## src/rtl/pe_pkg.sv

```systemverilog
// rtl/pe_pkg.sv - shared types and constants for the serial PE feeder
package pe_pkg;

  localparam int DATA_W       = 16;
  localparam int ACC_W        = 32;
  localparam int PE_CTL_FIRST = 0;
  localparam int PE_CTL_LAST  = 1;

  typedef enum logic [1:0] {
    IDLE = 2'd0,
    RUN  = 2'd1,
    WAIT = 2'd2,
    DONE = 2'd3
  } state_e;

endpackage

```

## src/rtl/pe_result_slot.sv

```systemverilog
// rtl/pe_result_slot.sv - one-entry valid/ready holding register for PE results
module pe_result_slot
  import pe_pkg::*;
#(
  parameter int ADDR_W = 8
) (
  input  logic              clk,
  input  logic              rst,
  input  logic              cap_vld,
  input  logic [ACC_W-1:0]  cap_data,
  input  logic [ADDR_W-1:0] cap_addr,
  input  logic              out_wready,
  output logic              out_wen,
  output logic [ADDR_W-1:0] out_waddr,
  output logic [ACC_W-1:0]  out_wdata
);

  logic              wen_q,  wen_d;
  logic [ADDR_W-1:0] addr_q, addr_d;
  logic [ACC_W-1:0]  data_q, data_d;

  // A capture in the same cycle as an accepted write re-arms the request.
  always_comb begin
    wen_d  = wen_q;
    addr_d = addr_q;
    data_d = data_q;
    if (cap_vld) begin
      wen_d  = 1'b1;
      addr_d = cap_addr;
      data_d = cap_data;
    end else if (wen_q && out_wready) begin
      wen_d  = 1'b0;
    end
  end

  always_ff @(posedge clk or posedge rst) begin
    if (rst) begin
      wen_q  <= 1'b0;
      addr_q <= '0;
      data_q <= '0;
    end else begin
      wen_q  <= wen_d;
      addr_q <= addr_d;
      data_q <= data_d;
    end
  end

  assign out_wen   = wen_q;
  assign out_waddr = addr_q;
  assign out_wdata = data_q;

endmodule

```

## src/rtl/serial_pe_feeder.sv

```systemverilog
// rtl/serial_pe_feeder.sv - sequences neuron/weight SRAM reads into a serial PE
module serial_pe_feeder
  import pe_pkg::*;
#(
  parameter int LEN_W   = 8,
  parameter int NADDR_W = 8,
  parameter int WADDR_W = 12
) (
  input  logic               clk,
  input  logic               rst,
  input  logic               start,
  input  logic [LEN_W-1:0]   vec_len,
  input  logic [LEN_W-1:0]   row_cnt,
  output logic               busy,
  output logic               done,
  output logic               nram_ren,
  output logic [NADDR_W-1:0] nram_addr,
  input  logic [DATA_W-1:0]  nram_rdata,
  output logic               wram_ren,
  output logic [WADDR_W-1:0] wram_addr,
  input  logic [DATA_W-1:0]  wram_rdata,
  output logic [DATA_W-1:0]  pe_neuron,
  output logic [DATA_W-1:0]  pe_weight,
  output logic [1:0]         pe_ctl,
  output logic               pe_vld_i,
  input  logic [ACC_W-1:0]   pe_result,
  input  logic               pe_vld_o,
  output logic               out_wen,
  output logic [LEN_W-1:0]   out_waddr,
  output logic [ACC_W-1:0]   out_wdata,
  input  logic               out_wready
);

  state_e             state_q, state_d;
  logic [LEN_W-1:0]   n_q, n_d;
  logic [LEN_W-1:0]   m_q, m_d;
  logic [LEN_W-1:0]   k_q, k_d;
  logic [LEN_W-1:0]   row_q, row_d;
  logic [LEN_W-1:0]   res_row_q, res_row_d;
  logic [WADDR_W-1:0] wptr_q, wptr_d;
  logic               outst_q, outst_d;
  logic               p_vld_q, p_vld_d;
  logic               p_first_q, p_first_d;
  logic               p_last_q, p_last_d;

  logic issue;
  logic elem_last;
  logic row_final;
  logic hs;

  assign hs        = out_wen & out_wready;
  assign elem_last = (k_q == n_q - LEN_W'(1));
  assign row_final = (row_q == m_q - LEN_W'(1));

  always_comb begin
    state_d   = state_q;
    n_d       = n_q;
    m_d       = m_q;
    k_d       = k_q;
    row_d     = row_q;
    res_row_d = res_row_q;
    wptr_d    = wptr_q;
    outst_d   = outst_q;
    issue     = 1'b0;

    case (state_q)
      IDLE: begin
        if (start) begin
          n_d    = vec_len;
          m_d    = row_cnt;
          k_d    = '0;
          row_d  = '0;
          wptr_d = '0;
          state_d = (vec_len == '0 || row_cnt == '0) ? DONE : RUN;
        end
      end
      RUN: begin
        // A row's last element may only launch once the slot is guaranteed free.
        issue = !elem_last || !outst_q || hs;
        if (issue) begin
          wptr_d = wptr_q + WADDR_W'(1);
          if (elem_last) begin
            k_d       = '0;
            row_d     = row_q + LEN_W'(1);
            res_row_d = row_q;
            if (row_final) state_d = WAIT;
          end else begin
            k_d = k_q + LEN_W'(1);
          end
        end
      end
      WAIT: begin
        if (hs) state_d = DONE;
      end
      DONE: begin
        state_d = IDLE;
      end
      default: state_d = IDLE;
    endcase

    if (issue && elem_last) outst_d = 1'b1;
    else if (hs)            outst_d = 1'b0;

    p_vld_d   = issue;
    p_first_d = issue && (k_q == '0);
    p_last_d  = issue && elem_last;
  end

  always_ff @(posedge clk or posedge rst) begin
    if (rst) begin
      state_q   <= IDLE;
      n_q       <= '0;
      m_q       <= '0;
      k_q       <= '0;
      row_q     <= '0;
      res_row_q <= '0;
      wptr_q    <= '0;
      outst_q   <= 1'b0;
      p_vld_q   <= 1'b0;
      p_first_q <= 1'b0;
      p_last_q  <= 1'b0;
    end else begin
      state_q   <= state_d;
      n_q       <= n_d;
      m_q       <= m_d;
      k_q       <= k_d;
      row_q     <= row_d;
      res_row_q <= res_row_d;
      wptr_q    <= wptr_d;
      outst_q   <= outst_d;
      p_vld_q   <= p_vld_d;
      p_first_q <= p_first_d;
      p_last_q  <= p_last_d;
    end
  end

  assign busy      = (state_q == RUN) || (state_q == WAIT);
  assign done      = (state_q == DONE);
  assign nram_ren  = issue;
  assign wram_ren  = issue;
  assign nram_addr = issue ? NADDR_W'(k_q) : '0;
  assign wram_addr = issue ? wptr_q : '0;

  // SRAM data is only forwarded in cycles the PE consumes it.
  assign pe_neuron            = p_vld_q ? nram_rdata : '0;
  assign pe_weight            = p_vld_q ? wram_rdata : '0;
  assign pe_ctl[PE_CTL_FIRST] = p_first_q;
  assign pe_ctl[PE_CTL_LAST]  = p_last_q;
  assign pe_vld_i             = p_vld_q;

  pe_result_slot #(
    .ADDR_W (LEN_W)
  ) u_slot (
    .clk        (clk),
    .rst        (rst),
    .cap_vld    (pe_vld_o),
    .cap_data   (pe_result),
    .cap_addr   (res_row_q),
    .out_wready (out_wready),
    .out_wen    (out_wen),
    .out_waddr  (out_waddr),
    .out_wdata  (out_wdata)
  );

endmodule
```

## config.mk

```make
export PLATFORM = ihp-sg13g2
export DESIGN_NAME = serial_pe_feeder
export DESIGN_NICKNAME = d
export VERILOG_FILES = /design/src/rtl/pe_pkg.sv /design/src/rtl/pe_result_slot.sv /design/src/rtl/serial_pe_feeder.sv
export SDC_FILE = /design/constraint.sdc
export NUM_CORES = 1
export LEC_CHECK = 0
export ABC_AREA = 1
export BUFFER_PORTS_ARGS = -buffer_cell sg13g2_buf_4
export CAP_MARGIN = 20
export CORE_MARGIN = 24
export CORE_UTILIZATION = 35
export CTS_BUF_LIST = sg13g2_buf_4 sg13g2_buf_8
export DETAILED_ROUTE_END_ITERATION = 6
export SLEW_MARGIN = 5
export SYNTH_ARGS = -nofsm -noshare
export SYNTH_HDL_FRONTEND = slang
export SYNTH_SLANG_ARGS = --single-unit
```

## constraint.sdc

```tcl
create_clock -name clk -period 5.6 [get_ports clk]
set_input_delay 0.84 -clock clk [delete_from_list [all_inputs] [get_ports clk]]
set_output_delay 0.84 -clock clk [all_outputs]
set_load 0.05 [all_outputs]
```

## ihp-sg13g2_excerpts/config.mk

```make
# Some lines of ihp-sg13g2/config.mk
# The design's config.mk overrides what is set with ?=.
export DONT_USE_CELLS += \
sg13g2_lgcp_1 \
sg13g2_sighold \
sg13g2_slgcp_1 \
sg13g2_dfrbp_2
export IO_PLACER_V ?= Metal2
export IO_PLACER_H ?= Metal3
export MIN_ROUTING_LAYER    ?= Metal2
export MAX_ROUTING_LAYER    ?= Metal5
```

## ihp-sg13g2_excerpts/tech.lef

```lef
# Some lines of ihp-sg13g2/lef/sg13g2_tech.lef
LAYER Metal2
  TYPE ROUTING ;
  DIRECTION VERTICAL ;
  PITCH 0.48 ;
  WIDTH 0.20 ;
END Metal2
LAYER Metal3
  TYPE ROUTING ;
  DIRECTION HORIZONTAL ;
  PITCH 0.42 ;
  WIDTH 0.20 ;
END Metal3
LAYER Metal4
  TYPE ROUTING ;
  DIRECTION VERTICAL ;
  PITCH 0.48 ;
  WIDTH 0.20 ;
END Metal4
LAYER Metal5
  TYPE ROUTING ;
  DIRECTION HORIZONTAL ;
  PITCH 0.42 ;
  WIDTH 0.20 ;
END Metal5
# Some lines of ihp-sg13g2/lef/sg13g2_stdcell.lef
SITE CoreSite
  CLASS CORE ;
  SIZE 0.48 BY 3.78 ;
END CoreSite
```

## ihp-sg13g2_excerpts/setRC.tcl

```tcl
# Some lines of ihp-sg13g2/setRC.tcl
# kohm/um and pF/um, for estimates until the routed wires are extracted.
set_layer_rc -layer Metal2 -resistance 2.53519E-03 -capacitance 1.69121E-04
set_layer_rc -layer Metal3 -resistance 1.54329E-03 -capacitance 1.82832E-04
set_layer_rc -layer Metal4 -resistance 6.31424E-04 -capacitance 1.66454E-04
set_layer_rc -layer Metal5 -resistance 6.84051E-04 -capacitance 8.57431E-05
set_wire_rc -signal -resistance 2.07259E-03 -capacitance 1.73072E-04
set_wire_rc -clock -resistance 2.48603E-03 -capacitance 1.44812E-04
```

## ihp-sg13g2_excerpts/cells.lib

```liberty
/* Parts of the Liberty data used for synthesis and timing (excerpt, values as in the source). It
   holds, for a selection of cell families, the type with the most total area after synthesis of run
   1. It also covers part of the worst setup path after layout of run 1. Some of that path's arcs
   have their delay table, with only the index points near the path's slews and loads. Further
   tables are examples, with their first few index points only. Everything else is left out. */
/* ihp-sg13g2/lib/sg13g2_stdcell_typ_1p20V_25C.lib */
library (sg13g2_stdcell_typ_1p20V_25C) {
  delay_model : table_lookup;
  capacitive_load_unit (1,pf);
  leakage_power_unit : "1pW";
  time_unit : "1ns";
  voltage_unit : "1V";
  nom_temperature : 25;
  nom_voltage : 1.2;
  operating_conditions (sg13g2_stdcell_typ_1p20V_25C) {
    process : 1;
    temperature : 25;
    voltage : 1.2;
  }
  lu_table_template (TIMING_DELAY_7x7ds1) {
    variable_1 : input_net_transition;
    variable_2 : total_output_net_capacitance;
  }
  power_lut_template (passive_POWER_7x1ds1) {
    variable_1 : input_transition_time;
  }
  cell (sg13g2_buf_4) {
    area : 14.5152;
    pin (X) {
      direction : "output";
      function : "A";
      timing () {
        related_pin : "A";
        timing_sense : positive_unate;
        timing_type : combinational;
        cell_rise (TIMING_DELAY_7x7ds1) {
          index_1 ("0.0186, 0.0966");
          index_2 ("0.001, 0.0936, 0.156");
          values ( \
            "0.0708627, 0.146472, 0.190494", \
            "0.112562, 0.189354, 0.233147" \
          );
        }
      }
    }
    pin (A) {
      direction : "input";
      capacitance : 0.00370215;
      rise_capacitance : 0.0038592;
      fall_capacitance : 0.00354511;
    }
  }
  cell (sg13g2_dfrbpq_1) {
    area : 48.9888;
    cell_leakage_power : 510.516;
    pin (Q) {
      direction : "output";
      function : "IQ";
    }
    pin (CLK) {
      direction : "input";
      capacitance : 0.00276968;
      rise_capacitance : 0.00296935;
      fall_capacitance : 0.00253673;
      internal_power () {
        rise_power (passive_POWER_7x1ds1) {
          index_1 ("0.0186, 0.0966, 0.174");
          values ( \
            "0.0110468, 0.0106605, 0.0106869" \
          );
        }
      }
    }
    pin (D) {
      direction : "input";
      capacitance : 0.00141962;
      rise_capacitance : 0.00140953;
      fall_capacitance : 0.00142972;
    }
    pin (RESET_B) {
      direction : "input";
      capacitance : 0.00508666;
      rise_capacitance : 0.00509659;
      fall_capacitance : 0.00507838;
    }
    ff (IQ,IQN) {
      clear : "RESET_B'";
      clocked_on : "CLK";
      next_state : "D";
    }
  }
  cell (sg13g2_inv_1) {
    area : 5.4432;
    pin (Y) {
      direction : "output";
      function : "!(A)";
      timing () {
        related_pin : "A";
        timing_sense : negative_unate;
        timing_type : combinational;
        cell_fall (TIMING_DELAY_7x7ds1) {
          index_1 ("0.0186, 0.0966");
          index_2 ("0.039, 0.0648");
          values ( \
            "0.106608, 0.163526", \
            "0.155482, 0.21366" \
          );
        }
      }
    }
    pin (A) {
      direction : "input";
      capacitance : 0.00286745;
      rise_capacitance : 0.0029192;
      fall_capacitance : 0.00281571;
    }
  }
  cell (sg13g2_mux2_1) {
    area : 18.144;
    cell_leakage_power : 246.339;
    pin (X) {
      direction : "output";
      function : "(!S*A0)+(S*A1)";
    }
    pin (A0) {
      direction : "input";
      capacitance : 0.00278055;
      rise_capacitance : 0.00282301;
      fall_capacitance : 0.00273808;
    }
    pin (A1) {
      direction : "input";
      capacitance : 0.00288461;
      rise_capacitance : 0.0029269;
      fall_capacitance : 0.00284232;
    }
    pin (S) {
      direction : "input";
      capacitance : 0.00505031;
      rise_capacitance : 0.00509659;
      fall_capacitance : 0.00500403;
    }
  }
  cell (sg13g2_nand2_1) {
    area : 7.2576;
    cell_leakage_power : 81.2456;
    pin (Y) {
      direction : "output";
      function : "!(A*B)";
      timing () {
        related_pin : "A";
        timing_sense : negative_unate;
        timing_type : combinational;
        cell_rise (TIMING_DELAY_7x7ds1) {
          index_1 ("0.0186, 0.0966, 0.174");
          index_2 ("0.001, 0.0234");
          values ( \
            "0.022718, 0.0868603", \
            "0.0437056, 0.129513", \
            "0.0541793, 0.163308" \
          );
        }
      }
    }
    pin (A) {
      direction : "input";
      capacitance : 0.00288593;
      rise_capacitance : 0.00292764;
      fall_capacitance : 0.00284422;
    }
    pin (B) {
      direction : "input";
      capacitance : 0.00297812;
      rise_capacitance : 0.00309603;
      fall_capacitance : 0.0028602;
    }
  }
  cell (sg13g2_nand2_2) {
    area : 10.8864;
    pin (Y) {
      direction : "output";
      function : "!(A*B)";
      timing () {
        related_pin : "B";
        timing_sense : negative_unate;
        timing_type : combinational;
        cell_rise (TIMING_DELAY_7x7ds1) {
          index_1 ("0.0966, 0.174");
          index_2 ("0.001, 0.0468");
          values ( \
            "0.0487727, 0.133504", \
            "0.0611994, 0.168046" \
          );
        }
      }
    }
    pin (A) {
      direction : "input";
      capacitance : 0.00559162;
      rise_capacitance : 0.00568422;
      fall_capacitance : 0.00549903;
    }
    pin (B) {
      direction : "input";
      capacitance : 0.00571313;
      rise_capacitance : 0.00595231;
      fall_capacitance : 0.00547395;
    }
  }
  cell (sg13g2_nor2_1) {
    area : 7.2576;
    cell_leakage_power : 82.9235;
    pin (Y) {
      direction : "output";
      function : "!(A+B)";
      timing () {
        related_pin : "B";
        timing_sense : negative_unate;
        timing_type : combinational;
        cell_rise (TIMING_DELAY_7x7ds1) {
          index_1 ("0.0186, 0.0966");
          index_2 ("0.001, 0.0234");
          values ( \
            "0.0354437, 0.167884", \
            "0.0583183, 0.203188" \
          );
        }
      }
    }
    pin (A) {
      direction : "input";
      capacitance : 0.00304068;
      rise_capacitance : 0.00301218;
      fall_capacitance : 0.00306918;
    }
    pin (B) {
      direction : "input";
      capacitance : 0.00291906;
      rise_capacitance : 0.00299277;
      fall_capacitance : 0.00284534;
    }
  }
}
```

=== After elaboration in Yosys (flattened, before gate mapping) ===
Cells that the tools add are included.

* Register bits after elaboration: 99
* Bits of input ports: 85
* Output and inout bits: 100
* Word-level logic and storage cells: 77

* $add $sub $neg: 5
* Eq/ne operators: 10
* Muxes and demuxes: 26
* Bitwise gates (word level): 1
* Reduce and logical (&&, ||, !) cells: 21

{| class="wikitable"
|+ Operator list
! kind !! count
|-
| 8-bit two-way mux || 6
|-
| 12-bit two-way mux || 3
|-
| 16-bit two-way mux || 2
|-
| 8-bit one-hot mux with 2 select lines || 2
|-
| 8-bit logical NOT || 3
|-
| 12-bit one-hot mux with 2 select lines || 1
|-
| 8-bit by 1-bit adder with 8-bit output, second input constant || 2
|-
| 8-bit equality test || 2
|-
| 8-bit by 1-bit subtractor with 8-bit output, second input constant || 2
|-
| 12-bit by 1-bit adder with 12-bit output, second input constant || 1
|-
| 2-bit two-way mux || 6
|-
| 2-bit != test, second input constant || 5
|-
| 2-bit one-hot mux with 4 select lines || 1
|-
| 3-bit AND reduction || 2
|-
| 2-bit nonzero test || 3
|-
| 1-bit two-way mux || 5
|-
| 5-bit AND reduction || 1
|-
| 2-bit equality test, second input constant || 2
|-
| 1-bit logical OR || 4
|-
| 4-bit AND reduction || 1
|-
| 1-bit logical AND || 3
|-
| 2-bit by 1-bit equality test with 1-bit output, second input constant || 1
|-
| 1-bit logical NOT || 2
|-
| 2-bit logical NOT || 1
|-
| 2 further kinds || 2
|}

=== Longest topological paths before layout ===
Gate-level depths: netlist of run 1.

* Word-level depth: 8
* Mapped depth: 16
* Depth with buffers taken out: 16

=== Hierarchy ===
A second synthesis of run 1 with hierarchy kept.

* Cell total of the unflattened synthesis: 705
* Area, all modules: 10,345.7 um2

{| class="wikitable"
|+ Modules (own cells, without submodules)
! module !! instances !! cells an instance !! area an instance (um2) !! sequential area each (um2)
|-
| serial_pe_feeder || 1 || 530 || 6,802.1 || 2,841.4
|-
| pe_result_slot || 1 || 175 || 3,543.5 || 2,008.5
|}

=== Worst setup path before layout of run 1 ===
Ideal clock, no wire load.

* Kind: in2out
* Start: in out_wready
* End: out nram_addr[0]
* Arrival: 1,780 ps
* Required time: 4,760 ps
* Setup slack: 2,980 ps
* Cell stages on the path: 7
* Path buffers: 1
* Path through: nand2_1 -> nand2_1 -> nand2_1 -> nand2_2 -> inv_1 -> buf_2 -> nor2b_1

* Word-level cells in the longest chain between the ends: 4

{| class="wikitable"
|+ Ends and longest elaborated chain
! item !! RTL line !! source
|-
| start, declared || serial_pe_feeder.sv:31 || <nowiki>input logic out_wready</nowiki>
|-
| 1-bit bitwise AND || serial_pe_feeder.sv:51 || <nowiki>assign hs = out_wen & out_wready;</nowiki>
|-
| 1-bit logical OR || serial_pe_feeder.sv:79 || <nowiki>issue = !elem_last || !outst_q || hs;</nowiki>
|-
| 1-bit two-way mux || serial_pe_feeder.sv:66 || <nowiki>case (state_q)</nowiki>
|-
| net nram_ren || serial_pe_feeder.sv:16 || <nowiki>output logic nram_ren,</nowiki>
|-
| 8-bit two-way mux || serial_pe_feeder.sv:141 || <nowiki>assign nram_addr = issue ? NADDR_W'(k_q) : '0;</nowiki>
|-
| end, declared || serial_pe_feeder.sv:17 || <nowiki>output logic [NADDR_W-1:0] nram_addr,</nowiki>
|}

The timed path passes the listed nets, and every way through them passes these cells.

=== Final worst setup path of run 1 ===
* Start: in out_wready
* End: out wram_addr[10]

* Word-level cells in the longest chain between the ends: 4

{| class="wikitable"
|+ Ends and longest elaborated chain
! item !! RTL line !! source
|-
| 1-bit bitwise AND || serial_pe_feeder.sv:51 ||
|-
| 1-bit logical OR || serial_pe_feeder.sv:79 ||
|-
| 1-bit two-way mux || serial_pe_feeder.sv:66 ||
|-
| 12-bit two-way mux || serial_pe_feeder.sv:142 || <nowiki>assign wram_addr = issue ? wptr_q : '0;</nowiki>
|-
| end, declared || serial_pe_feeder.sv:20 || <nowiki>output logic [WADDR_W-1:0] wram_addr,</nowiki>
|}

Every way passes these cells.

=== Cells and area after synthesis of run 1, for the excerpt's cell types ===
{| class="wikitable"
|+ Cells by type
! cell type !! count !! area of all instances (um2)
|-
| dfrbpq_1 || 99 || 4,849.9
|-
| nand2_1 || 156 || 1,132.2
|-
| mux2_1 || 39 || 707.6
|-
| nor2_1 || 68 || 493.5
|-
| inv_1 || 90 || 489.9
|-
| nand2_2 || 4 || 43.5
|-
| other types (17) || 154 || 1,516.8
|-
| total || 610 || 9,233.5
|}

=== Worst setup path after layout of run 1, arc by arc ===
Extracted parasitics: loads include the wires, and delays are computed at the effective capacitance, not at the whole load.

* Kind: in2out
* Arrival at the input port: 0.8400 ns

{| class="wikitable"
|+ Arcs
! cell type !! pins !! edges !! wire delay to the input (ns) !! input transition (ns) !! load (pF) !! arc delay (ns) !! arrival at the output (ns)
|-
| buf_4 || A->X || rise->rise || 0.0002 || 0.0005 || 0.0054 || 0.0648 || 0.9050
|-
| nand2_1 || B->Y || rise->fall || 0.0001 || 0.0225 || 0.0138 || 0.0900 || 0.9950
|-
| nand2_1 || A->Y || fall->rise || 0.0001 || 0.0943 || 0.0098 || 0.0763 || 1.0714
|-
| nand2_1 || A->Y || rise->fall || 0.0001 || 0.0609 || 0.0180 || 0.1212 || 1.1928
|-
| nand2_2 || B->Y || fall->rise || 0.0002 || 0.1658 || 0.0174 || 0.0971 || 1.2901
|-
| inv_1 || A->Y || rise->fall || 0.0002 || 0.0716 || 0.0393 || 0.1400 || 1.4302
|-
| buf_1 || A->X || fall->fall || 0.0010 || 0.1279 || 0.0254 || 0.1552 || 1.5864
|-
| nor2_1 || B->Y || fall->rise || 0.0003 || 0.0857 || 0.0078 || 0.0987 || 1.6855
|-
| buf_4 || A->X || rise->rise || 0.0001 || 0.0896 || 0.0532 || 0.1515 || 1.8371
|}

* Arrival: 1.8379 ns
* Required time: 4.7600 ns
* Setup slack: 2.9221 ns

==> key figures, run 1 <==
Run status
  • Status: complete, but fails checks
  • Failing checks: max-fanout violations

Drt
  • Average wire per standard cell: 24.4 microns
  • Via density: 5.24
  • Metal4 WL: 32 microns
  • DRT antenna net count: 0
  • First drt pass iteration count: 4
  • Final WL: 20.4 mm
  • DRC viols: 0
  • Vias: 4372
  • Metal3 wire length: 11.9 mm
  • Iter 0 DRT Violations: 125
  • Routed length on Metal2: 8.46 mm
  • Top Metal Used: Metal4

Worst setup path
  • CP Max Fanout: 8
  • Critical Path RT: 4.76 ns
  • Stages on the worst setup path: 9
  • Startpoint class of the critical path: primary input
  • Arr. time, crit path: 1.84 ns
  • R2R Path End: k_q[1]$_DFFE_PP0P_
  • RR Startpoint: n_q[1]$_DFFE_PP0P_
  • CP delay by family, top: buffers and inverters
  • Worst setup path end: wram_addr[10]
  • Worst Setup End Kind: output pin
  • Max stage delay on crit path: 0.16 ns
  • CP Class: in2out
  • CP cell instances: buf_4, nand2_1, nand2_1, nand2_1, nand2_2, inv_1, buf_1, nor2_1, buf_4
  • CP startpoint: out_wready
  • Crit path top cell by count: nand2_1
  • Critical path's slowest cell: buf_1
  • R2r setup slk: 3.80 ns
  • R2R depth: 14
  • Crit path buf inv count: 4

Clock tree
  • Root Buffer: buf_8
  • Worst-path clk slew: 0.03 ns
  • CTS H-Tree Depth: 4
  • Clock buffer count from CTS: 17
  • Worst-Skew Late Latency: 0.23 ns
  • CTS tree: done
  • Max Buffers Root-to-Sink: 2
  • Clk sink count: 99
  • CTS resizes: 0
  • Post CTS Setup Buffer Count: 0
  • CTS hold repair buffers: 0

Finish
  • Layout filler cell count: 1541
  • Area Growth Syn to Fin: 34.3%
  • # nets final: 908
  • Antenna cells: 0
  • Design area: 12400 sq um
  • Layout cell share with drive strength beyond 1: 25.1%
  • Multi-input logic area: 3640 sq um
  • FF+latch area: 4850 sq um

Floorplan
  • Full die area: 44300 sq um
  • Area of the core: 25800 sq um
  • Tapcell count: 0
  • Die W: 210 microns
  • FP Rows: 42
  • Initial core utilization: 35.8%
  • IO Pins: 185
  • Die Ht: 210 microns

STA
  • TNS Setup: 0 ns
  • Fmax: 373 MHz
  • Max-fanout violation count: 1
  • Slew headroom: 84.7%
  • Tmin final: 2.68 ns
  • Crit share post-route: 47.8%
  • RSZ-0062 raised after global routing: false
  • Final Hold Vio Count: 0
  • Clock skew: 0.00453 ns
  • Slew @ Worst Pin: 0.383 ns
  • Setup violators final: 0
  • Max-slew violation count: 0

Synth
  • Post-synthesis sequential area ratio: 52.5%
  • Post-Syn Area: 9230 sq um
  • Synthesized Nets: 695
  • Yosys cell types: 23
  • Syn avg cell area: 15.1 sq um
  • Yosys Warn Count: 1
  • Cells after Synth: 610
  • Register bit count reported by yosys: 99

Place
  • Placer Congestion: 0.628
  • Post-DP HPWL: 17.3 mm
  • Post-DP Area: 11900 sq um
  • I/O Buffers: 184

GRT
  • GR Util All Layers: 6.16%
  • Congestion Overflow GR: 0
  • Initial antenna violation count: 0
  • Vias in the first global route: 4609
  • Largest net degree at the start of global routing: 17
  • First-pass GRT wire length: 30.7 mm

Power
  • Pwr/cell area: 205 nW/um^2
  • Power Total: 2.55 mW
  • Max IR drop VDD: 6660 uV
  • Lkg Pwr: 916 nW

Worst hold path
  • Hold WC Path Type: reg2reg

Run
  • Number of max-cap violations: 0
## registers in the layout, summed over array words and instances, names as in the netlist
signal            count
p_last_q              1
n_q                   8
res_row_q             8
outst_q               1
m_q                   8
u_slot.out_wdata     32
p_first_q             1
u_slot.out_wen        1
pe_vld_i              1
row_q                 8
k_q                   8
u_slot.out_waddr      8
wptr_q               12
state_q               2
## layout make-up
class | instances | area share (%)
inverters | 90 | 3.95
clock buffers | 17 | 3.23
clock inverters | 13 | 0.570
flip-flops and latches | 99 | 39.1
multi-input cells | 392 | 29.3
repair buffers | 223 | 23.8
## metrics by stage
stage / util, % / std cells / hold slack, ns / setup slack, ns
2_1_floorplan: - / 610 / 0.265 / 2.85
3_3_place_gp: 46.3 / 804 / 0.276 / 2.97
3_5_place_dp: 46.3 / 804 / 0.281 / 2.88
4_1_cts: 48.2 / 834 / 0.290 / 2.88
5_1_grt: 48.2 / 834 / 0.301 / 2.68
6_report: 48.2 / 834 / 0.285 / 2.92
## kinds of logic after synthesis
logic type	synth area share (%)
flops	52.5
simple gates	24.5
xor+xnor	2.52
buf+inv	8.06
mux	7.66
compound gates	4.70
## metal layers
| layer | vias up | GRT usage [%] |
|---|---|---|
| Metal5 | - | 0 |
| Metal3 | 16 | 12.9 |
| Metal1 | 2413 | - |
| Metal4 | 0 | 0 |
| Metal2 | 1943 | 11.4 |
## synth_stat cells
library cell | count | area (sq um)
a21o_1 | 2 | 25.4
a21oi_1 | 24 | 218
buf_1 | 21 | 152
buf_2 | 6 | 54.4
buf_8 | 2 | 47.2
dfrbpq_1 | 99 | 4850
inv_1 | 90 | 490
mux2_1 | 39 | 708
nand2_1 | 156 | 1130
nand2_2 | 4 | 43.5
nand2b_1 | 3 | 27.2
nand2b_2 | 1 | 14.5
nand3_1 | 30 | 272
nand3b_1 | 1 | 12.7
nand4_1 | 8 | 87.1
nor2_1 | 68 | 494
nor2_2 | 3 | 32.7
nor2b_1 | 5 | 45.4
nor3_1 | 8 | 72.6
nor4_1 | 3 | 32.7
o21ai_1 | 21 | 191
xnor2_1 | 13 | 189
xor2_1 | 3 | 43.5
## report_power, final
part | internal (mW) | switching [mW]
logic | 0.337 | 0.588
clock network | 0.228 | 0.175
registers | 1.15 | 0.0647
## cells in the final DEF (no fill, tap or decap), drive strengths merged
cell    netlist  layout
dfrbpq       99      99
mux2         39      39
nand2b        4       4
buf          29     240
nor3          8       8
nor4          3       3
nand4         8       8
nor2         71      71
a21oi        24      24
o21ai        21      21
inv          90     103
nand3        30      30
nand2       160     160
nor2b         5       5
xor2          3       3
a21o          2       2
xnor2        13      13
nand3b        1       1
## how the worst min path moves through the flow
stage,start,endpoint,slack (ns),cells past startpoint
after CTS,wptr_q[5]$_DFFE_PP0P_,wptr_q[5]$_DFFE_PP0P_,0.29,2
after global routing,wptr_q[5]$_DFFE_PP0P_,wptr_q[5]$_DFFE_PP0P_,0.30,2
after floorplan,wptr_q[5]$_DFFE_PP0P_,wptr_q[5]$_DFFE_PP0P_,0.26,2
after detailed placement,wptr_q[5]$_DFFE_PP0P_,wptr_q[5]$_DFFE_PP0P_,0.28,2
final,wptr_q[3]$_DFFE_PP0P_,wptr_q[3]$_DFFE_PP0P_,0.29,2
after global placement,wptr_q[3]$_DFFE_PP0P_,wptr_q[3]$_DFFE_PP0P_,0.28,2
## worst reg2reg max path: cells and delay by family (launching register included)
family                    cells  stage delay (ns)
AOI/OAI and AO/OA             1             0.05
xor gates and xnor gates      1             0.07
buffers and inverters         1             0.19
DFF                           1             0.20
and+or+nand+nor              11             1.16
(Power assumes the default switching activity.)
==> run 2: changes to the inputs <==
- clock period: 5.6 -> 2.25 ns (I/O delays scaled with it)
==> run 2 against run 1 <==
Compared with the run above: the run still ends with max-fanout violations unresolved; via count is 0.37% lower; non-clock buffer count increased by 5; clock skew decreased by 0.0011 ns; final cell count is 0.60% higher; setup slack lost 2.7 ns; largest cell class unchanged; highest routed layer unchanged.
==> key figures, run 2 (synthesis results as in run 1) <==
Run status
  • Status: complete, but fails checks
  • Failing checks: max-fanout violations

STA
  • RSZ-0062 raised after global routing: false
  • Final WS setup: 0.248 ns
  • Fmax: 500 MHz
  • Max-fanout violation count: 1
  • Max-slew violation count: 0
  • Slew @ Worst Pin: 0.261 ns
  • TNS Setup: 0 ns
  • Clock skew: 0.00343 ns
  • Slew headroom: 89.6%
  • Crit share post-route: 89.0%
  • Final Hold Vio Count: 0
  • Tmin final: 2.00 ns
  • Setup violators final: 0

Drt
  • Average wire per standard cell: 24.5 microns
  • First drt pass iteration count: 4
  • Vias: 4356
  • DRC viols: 0
  • DRT antenna net count: 0
  • Via density: 5.19
  • Final WL: 20.6 mm
  • Iter 0 DRT Violations: 158

Worst setup path
  • Worst Setup End Kind: output pin
  • Startpoint class of the critical path: flop
  • CP Max Fanout: 8
  • Arr. time, crit path: 1.66 ns
  • RR Startpoint: n_q[1]$_DFFE_PP0P_
  • CP startpoint: n_q[1]$_DFFE_PP0P_
  • CP Class: reg2out
  • Critical path's slowest cell: dfrbpq_1
  • Critical Path RT: 1.91 ns
  • CP cell instances: nor2_2, nand3_1, buf_4, nand2_1, nand2_1, xnor2_1, nand2_1, nor2_1, nand2_2, nand2_2, nand2_2, inv_4, buf_2, nor2_1, buf_4
  • R2r setup slk: 0.53 ns
  • Max stage delay on crit path: 0.20 ns
  • R2R depth: 16

Floorplan
  • Area of the core: 25800 sq um
  • FP Rows: 42
  • Die Ht: 210 microns
  • Full die area: 44300 sq um
  • Initial core utilization: 35.8%
  • IO Pins: 185
  • Tapcell count: 0
  • Die W: 210 microns

Place
  • Post-DP Area: 12000 sq um
  • Placer Congestion: 0.632
  • Post-DP HPWL: 17.5 mm
  • I/O Buffers: 184
  • Post-place setup slack: 0.318 ns

Worst hold path
  • Hold WC Path Type: in2reg
  • Hold Crit Start: vec_len[2]
  • Hold Path Stages: 3

GRT
  • Congestion Overflow GR: 0
  • First-pass GRT wire length: 31.7 mm
  • Vias in the first global route: 4584
  • Largest net degree at the start of global routing: 17
  • Initial antenna violation count: 0
  • GR Util All Layers: 6.36%

Finish
  • Layout cell share with drive strength beyond 1: 25.7%
  • Design area: 12500 sq um
  • Most common cell after layout, fill and taps aside: buf_4
  • Antenna cells: 0
  • Commonest non-fill, non-tap cells in the layout: buf_4, nand2_1, inv_1, dfrbpq_1, nor2_1
  • # nets final: 913
  • Max reg flops: 32
  • Area Growth Syn to Fin: 35.0%

Clock tree
  • CTS tree: done
  • CTS H-Tree Depth: 4
  • Root Buffer: buf_8
  • Worst-Skew Late Latency: 0.23 ns
  • CTS hold repair buffers: 0
  • Clk sink count: 99
  • Clock buffer count from CTS: 17
  • Worst-path clk slew: 0.03 ns
  • Max Buffers Root-to-Sink: 2

Run
  • Number of max-cap violations: 0

Power
  • Pwr/cell area: 512 nW/um^2
  • Power Total: 6.38 mW
  • Lkg Pwr: 915 nW
  • Max IR drop VDD: 13400 uV
## run 2: path summary, 6_finish.rpt
check / endpoint
worst max-delay path: nram_addr[6]
worst min-delay path: n_q[2]$_DFFE_PP0P_
worst max register to register: wptr_q[10]$_DFFE_PP0P_
worst min register to register: wptr_q[7]$_DFFE_PP0P_
max in group asynchronous: m_q[7]$_DFFE_PP0P_
min in group asynchronous: u_slot.out_wdata[4]$_DFFE_PP0P_
## run 2: area by class of cell
cell class,count,area (sq um)
Fill cell,1519,13300
Sequential cell,99,4850
Multi-Input combinational cell,392,3640
Timing Repair Buffer,228,3000
Inverter,90,497
Clock buffer,17,401
Clock inverter,13,70.8
## run 2: layer usage
metal,part of all wire [%],GRT usage [%],vias up,wire (microns)
Metal1,-,-,2421,-
Metal2,42,12.2,1903,8610
Metal3,58,13.0,32,11800
Metal4,0.59,0,0,122
Metal5,0,0,-,0
## run 2: report_power, final
group	internal, mW	switching [mW]
Combinational	0.861	1.48
Sequential	2.87	0.159
Clock	0.568	0.446
Total	4.30	2.08
## run 2: per-stage QoR
stage                     util [%]  hold WS, ns  std cells
after global routing          48.4        0.260        839
after global placement        46.5        0.278        808
final                         48.4        0.288        839
after detailed placement      46.5        0.281        808
after CTS                     48.3        0.269        838
after floorplan                  -        0.265        610
## run 2: repair_timing
action | in CTS | in global routing
setup endpoints to repair | 0 | 17
setup buffers | 0 | 1
resized for setup | 0 | 4
## run 2: critical path: cells and delay by family (launching register included)
family | cells | cell delay (ns)
buffers and inverters | 4 | 0.40
DFF | 1 | 0.20
and+or+nand+nor | 10 | 0.76
xor gates and xnor gates | 1 | 0.07
==> run 3: changes to the inputs <==
--- a/config.mk
+++ b/config.mk
@@ -11,5 +11,6 @@
 export CORE_MARGIN = 24
-export CORE_UTILIZATION = 35
+export CORE_UTILIZATION = 48
 export CTS_BUF_LIST = sg13g2_buf_4 sg13g2_buf_8
 export DETAILED_ROUTE_END_ITERATION = 6
+export PLACE_DENSITY = 0.8
 export SLEW_MARGIN = 5
==> constraint.sdc (replaced) <==
create_clock -name clk -period 2.25 [get_ports clk]
set_input_delay 0.1125 -clock clk [delete_from_list [all_inputs] [get_ports clk]]
set_output_delay 0.1125 -clock clk [all_outputs]
set_load 0.05 [all_outputs]
==> run 3 against run 2 <==
Compared with the run above: the flow still finishes with violations (max-fanout violations); die area is 21% lower; setup slack lost 0.035 ns; via count up 12%; worst hold slack worse by 0.22 ns; combinational power increased by 5%; register-to-register slack worse by 0.21 ns; final cell count up 6.2%; sequential power barely moved; total power grew 2.0%; non-clock buffer count rose by 52; sequential share of layout area decreased by 2.4 points; largest power group unchanged.
==> key figures, run 3 (synthesis results as in run 1) <==
STA
  • Slew headroom: 85.2%
  • Max-fanout violation count: 1
  • Crit share post-route: 90.5%
  • Final Hold Vio Count: 0
  • Clock skew: 0.00612 ns
  • Fmax: 491 MHz
  • Max-slew violation count: 0
  • RSZ-0062 raised after global routing: false
  • Setup violators final: 0
  • Tmin final: 2.04 ns
  • TNS Setup: 0 ns
  • Slew @ Worst Pin: 0.370 ns

Drt
  • Final WL: 25.0 mm
  • DRT antenna net count: 0
  • Vias: 4888
  • First drt pass iteration count: 4
  • Iter 0 DRT Violations: 286
  • Average wire per standard cell: 28.1 microns
  • Via density: 5.49
  • DRC viols: 0

Place
  • I/O Buffers: 184
  • Post-DP Area: 12000 sq um
  • Post-DP HPWL: 17.8 mm
  • Placer Congestion: 0.625

Finish
  • Design area: 13300 sq um
  • Commonest non-fill, non-tap cells in the layout: buf_4, nand2_1, inv_1, dfrbpq_1, nor2_1
  • Layout cell share with drive strength beyond 1: 23.8%
  • # nets final: 965
  • Area Growth Syn to Fin: 43.8%
  • Antenna cells: 0
  • Max reg flops: 32
  • Most common cell after layout, fill and taps aside: buf_4
  • Layout filler cell count: 781

Clock tree
  • Root Buffer: buf_4
  • CTS H-Tree Depth: 4
  • Max Buffers Root-to-Sink: 2
  • Worst-path clk slew: 0.04 ns
  • Clk sink count: 99
  • CTS tree: done
  • Worst-Skew Late Latency: 0.34 ns
  • Clock buffer count from CTS: 17

Floorplan
  • Full die area: 34900 sq um
  • Initial core utilization: 49.1%
  • Tapcell count: 0
  • Die Ht: 187 microns
  • FP Rows: 36
  • Area of the core: 18800 sq um
  • Die W: 187 microns
  • IO Pins: 185

GRT
  • Initial antenna violation count: 1
  • GR Util All Layers: 9.53%
  • Largest net degree at the start of global routing: 17
  • Vias in the first global route: 4950
  • Congestion Overflow GR: 0
  • First-pass GRT wire length: 36.8 mm

Run status
  • Status: complete, but fails checks
  • Failing checks: max-fanout violations

Worst setup path
  • Startpoint class of the critical path: flop
  • Arr. time, crit path: 1.92 ns
  • CP Class: reg2out
  • CP Max Fanout: 7
  • Critical Path RT: 2.14 ns
  • Worst Setup End Kind: output pin

Worst hold path
  • Hold WC Path Type: in2reg

Run
  • Number of max-cap violations: 0

Power
  • Max IR drop VDD: 9540 uV
  • Pwr/cell area: 490 nW/um^2
  • Lkg Pwr: 478 nW
## run 3: cell count changes in the layout (fill, tap and decap cells not counted)
cell and change:
buf_1 +4, buf_2 -2, buf_8 -1, inv_1 +1
dlygate4sd3_1 +51, inv_4 -1
## run 3: worst max-delay path, cell delays in order, from the launching register on
cell,delay (ns)
dfrbpq_1,0.18
inv_1,0.10
nand4_1,0.19
nor2_1,0.09
nand2b_1,0.09
nand2_1,0.05
nor2_1,0.03
nor2_1,0.10
nand2_2,0.09
nand2_2,0.08
nand2_2,0.08
inv_2,0.10
buf_2,0.13
buf_2,0.12
nor2_1,0.05
buf_4,0.10
## run 3: worst paths after layout
kind	start	endpoint	slack, ns	cells after the start
min reg2reg	wptr_q[3]$_DFFE_PP0P_	wptr_q[3]$_DFFE_PP0P_	0.29	2
min	out_wready	u_slot.out_wen$_DFFE_PP0P_	0.07	3
min in group asynchronous	rst	u_slot.out_wdata[14]$_DFFE_PP0P_	0.09	2
max in group asynchronous	rst	m_q[7]$_DFFE_PP0P_	1.46	5
max	n_q[2]$_DFFE_PP0P_	wram_addr[6]	0.21	15
max reg2reg	n_q[2]$_DFFE_PP0P_	k_q[2]$_DFFE_PP0P_	0.32	15
## run 3: metal layers
metal / routed length [microns] / part of all wire, % / global-route usage (%) / vias up
Metal5: 6 / 0.024 / 0 / -
Metal4: 771 / 3.1 / 0.680 / 2
Metal3: 12200 / 49 / 15.6 / 119
Metal2: 12000 / 48 / 22.6 / 2235
Metal1: - / - / - / 2532
## run 3: through the flow
| step | instances | hold WS [ns] | total power [mW] | setup WS [ns] | util (%) |
|---|---|---|---|---|---|
| 2_1_floorplan | 610 | 0.227 | 4.61 | 0.225 | - |
| 3_3_place_gp | 808 | 0.275 | 5.33 | 0.486 | 63.6 |
| 3_5_place_dp | 808 | 0.286 | 5.39 | 0.370 | 63.6 |
| 4_1_cts | 888 | 0.00996 | 6.44 | 0.0596 | 70.4 |
| 5_1_grt | 891 | 0.0695 | 6.80 | 0.0101 | 70.6 |
| 6_report | 891 | 0.0724 | 6.51 | 0.213 | 70.6 |
## run 3: cell type report
| cell class | count | area (sq um) | share of cell area, % |
|---|---|---|---|
| flip-flops and latches | 99 | 4850 | 36.5 |
| inverters | 90 | 492 | 3.70 |
| clock buffers | 17 | 392 | 2.95 |
| multi-input cells | 392 | 3640 | 27.4 |
| clock inverters | 13 | 70.8 | 0.533 |
| repair buffers | 280 | 3830 | 28.9 |
## run 3: report_power, final
| group | internal [mW] | switching (mW) |
|---|---|---|
| clock network | 0.554 | 0.460 |
| logic | 0.902 | 1.56 |
| registers | 2.86 | 0.169 |
## run 3: what timing repair did
| item | in CTS | in global routing |
|---|---|---|
| setup endpoints to repair | 0 | 9 |
| hold endpoints to repair | 48 | 1 |
| gates resized for setup | 0 | 3 |
| setup buffers | 0 | 2 |
| hold buffers | 50 | 1 |
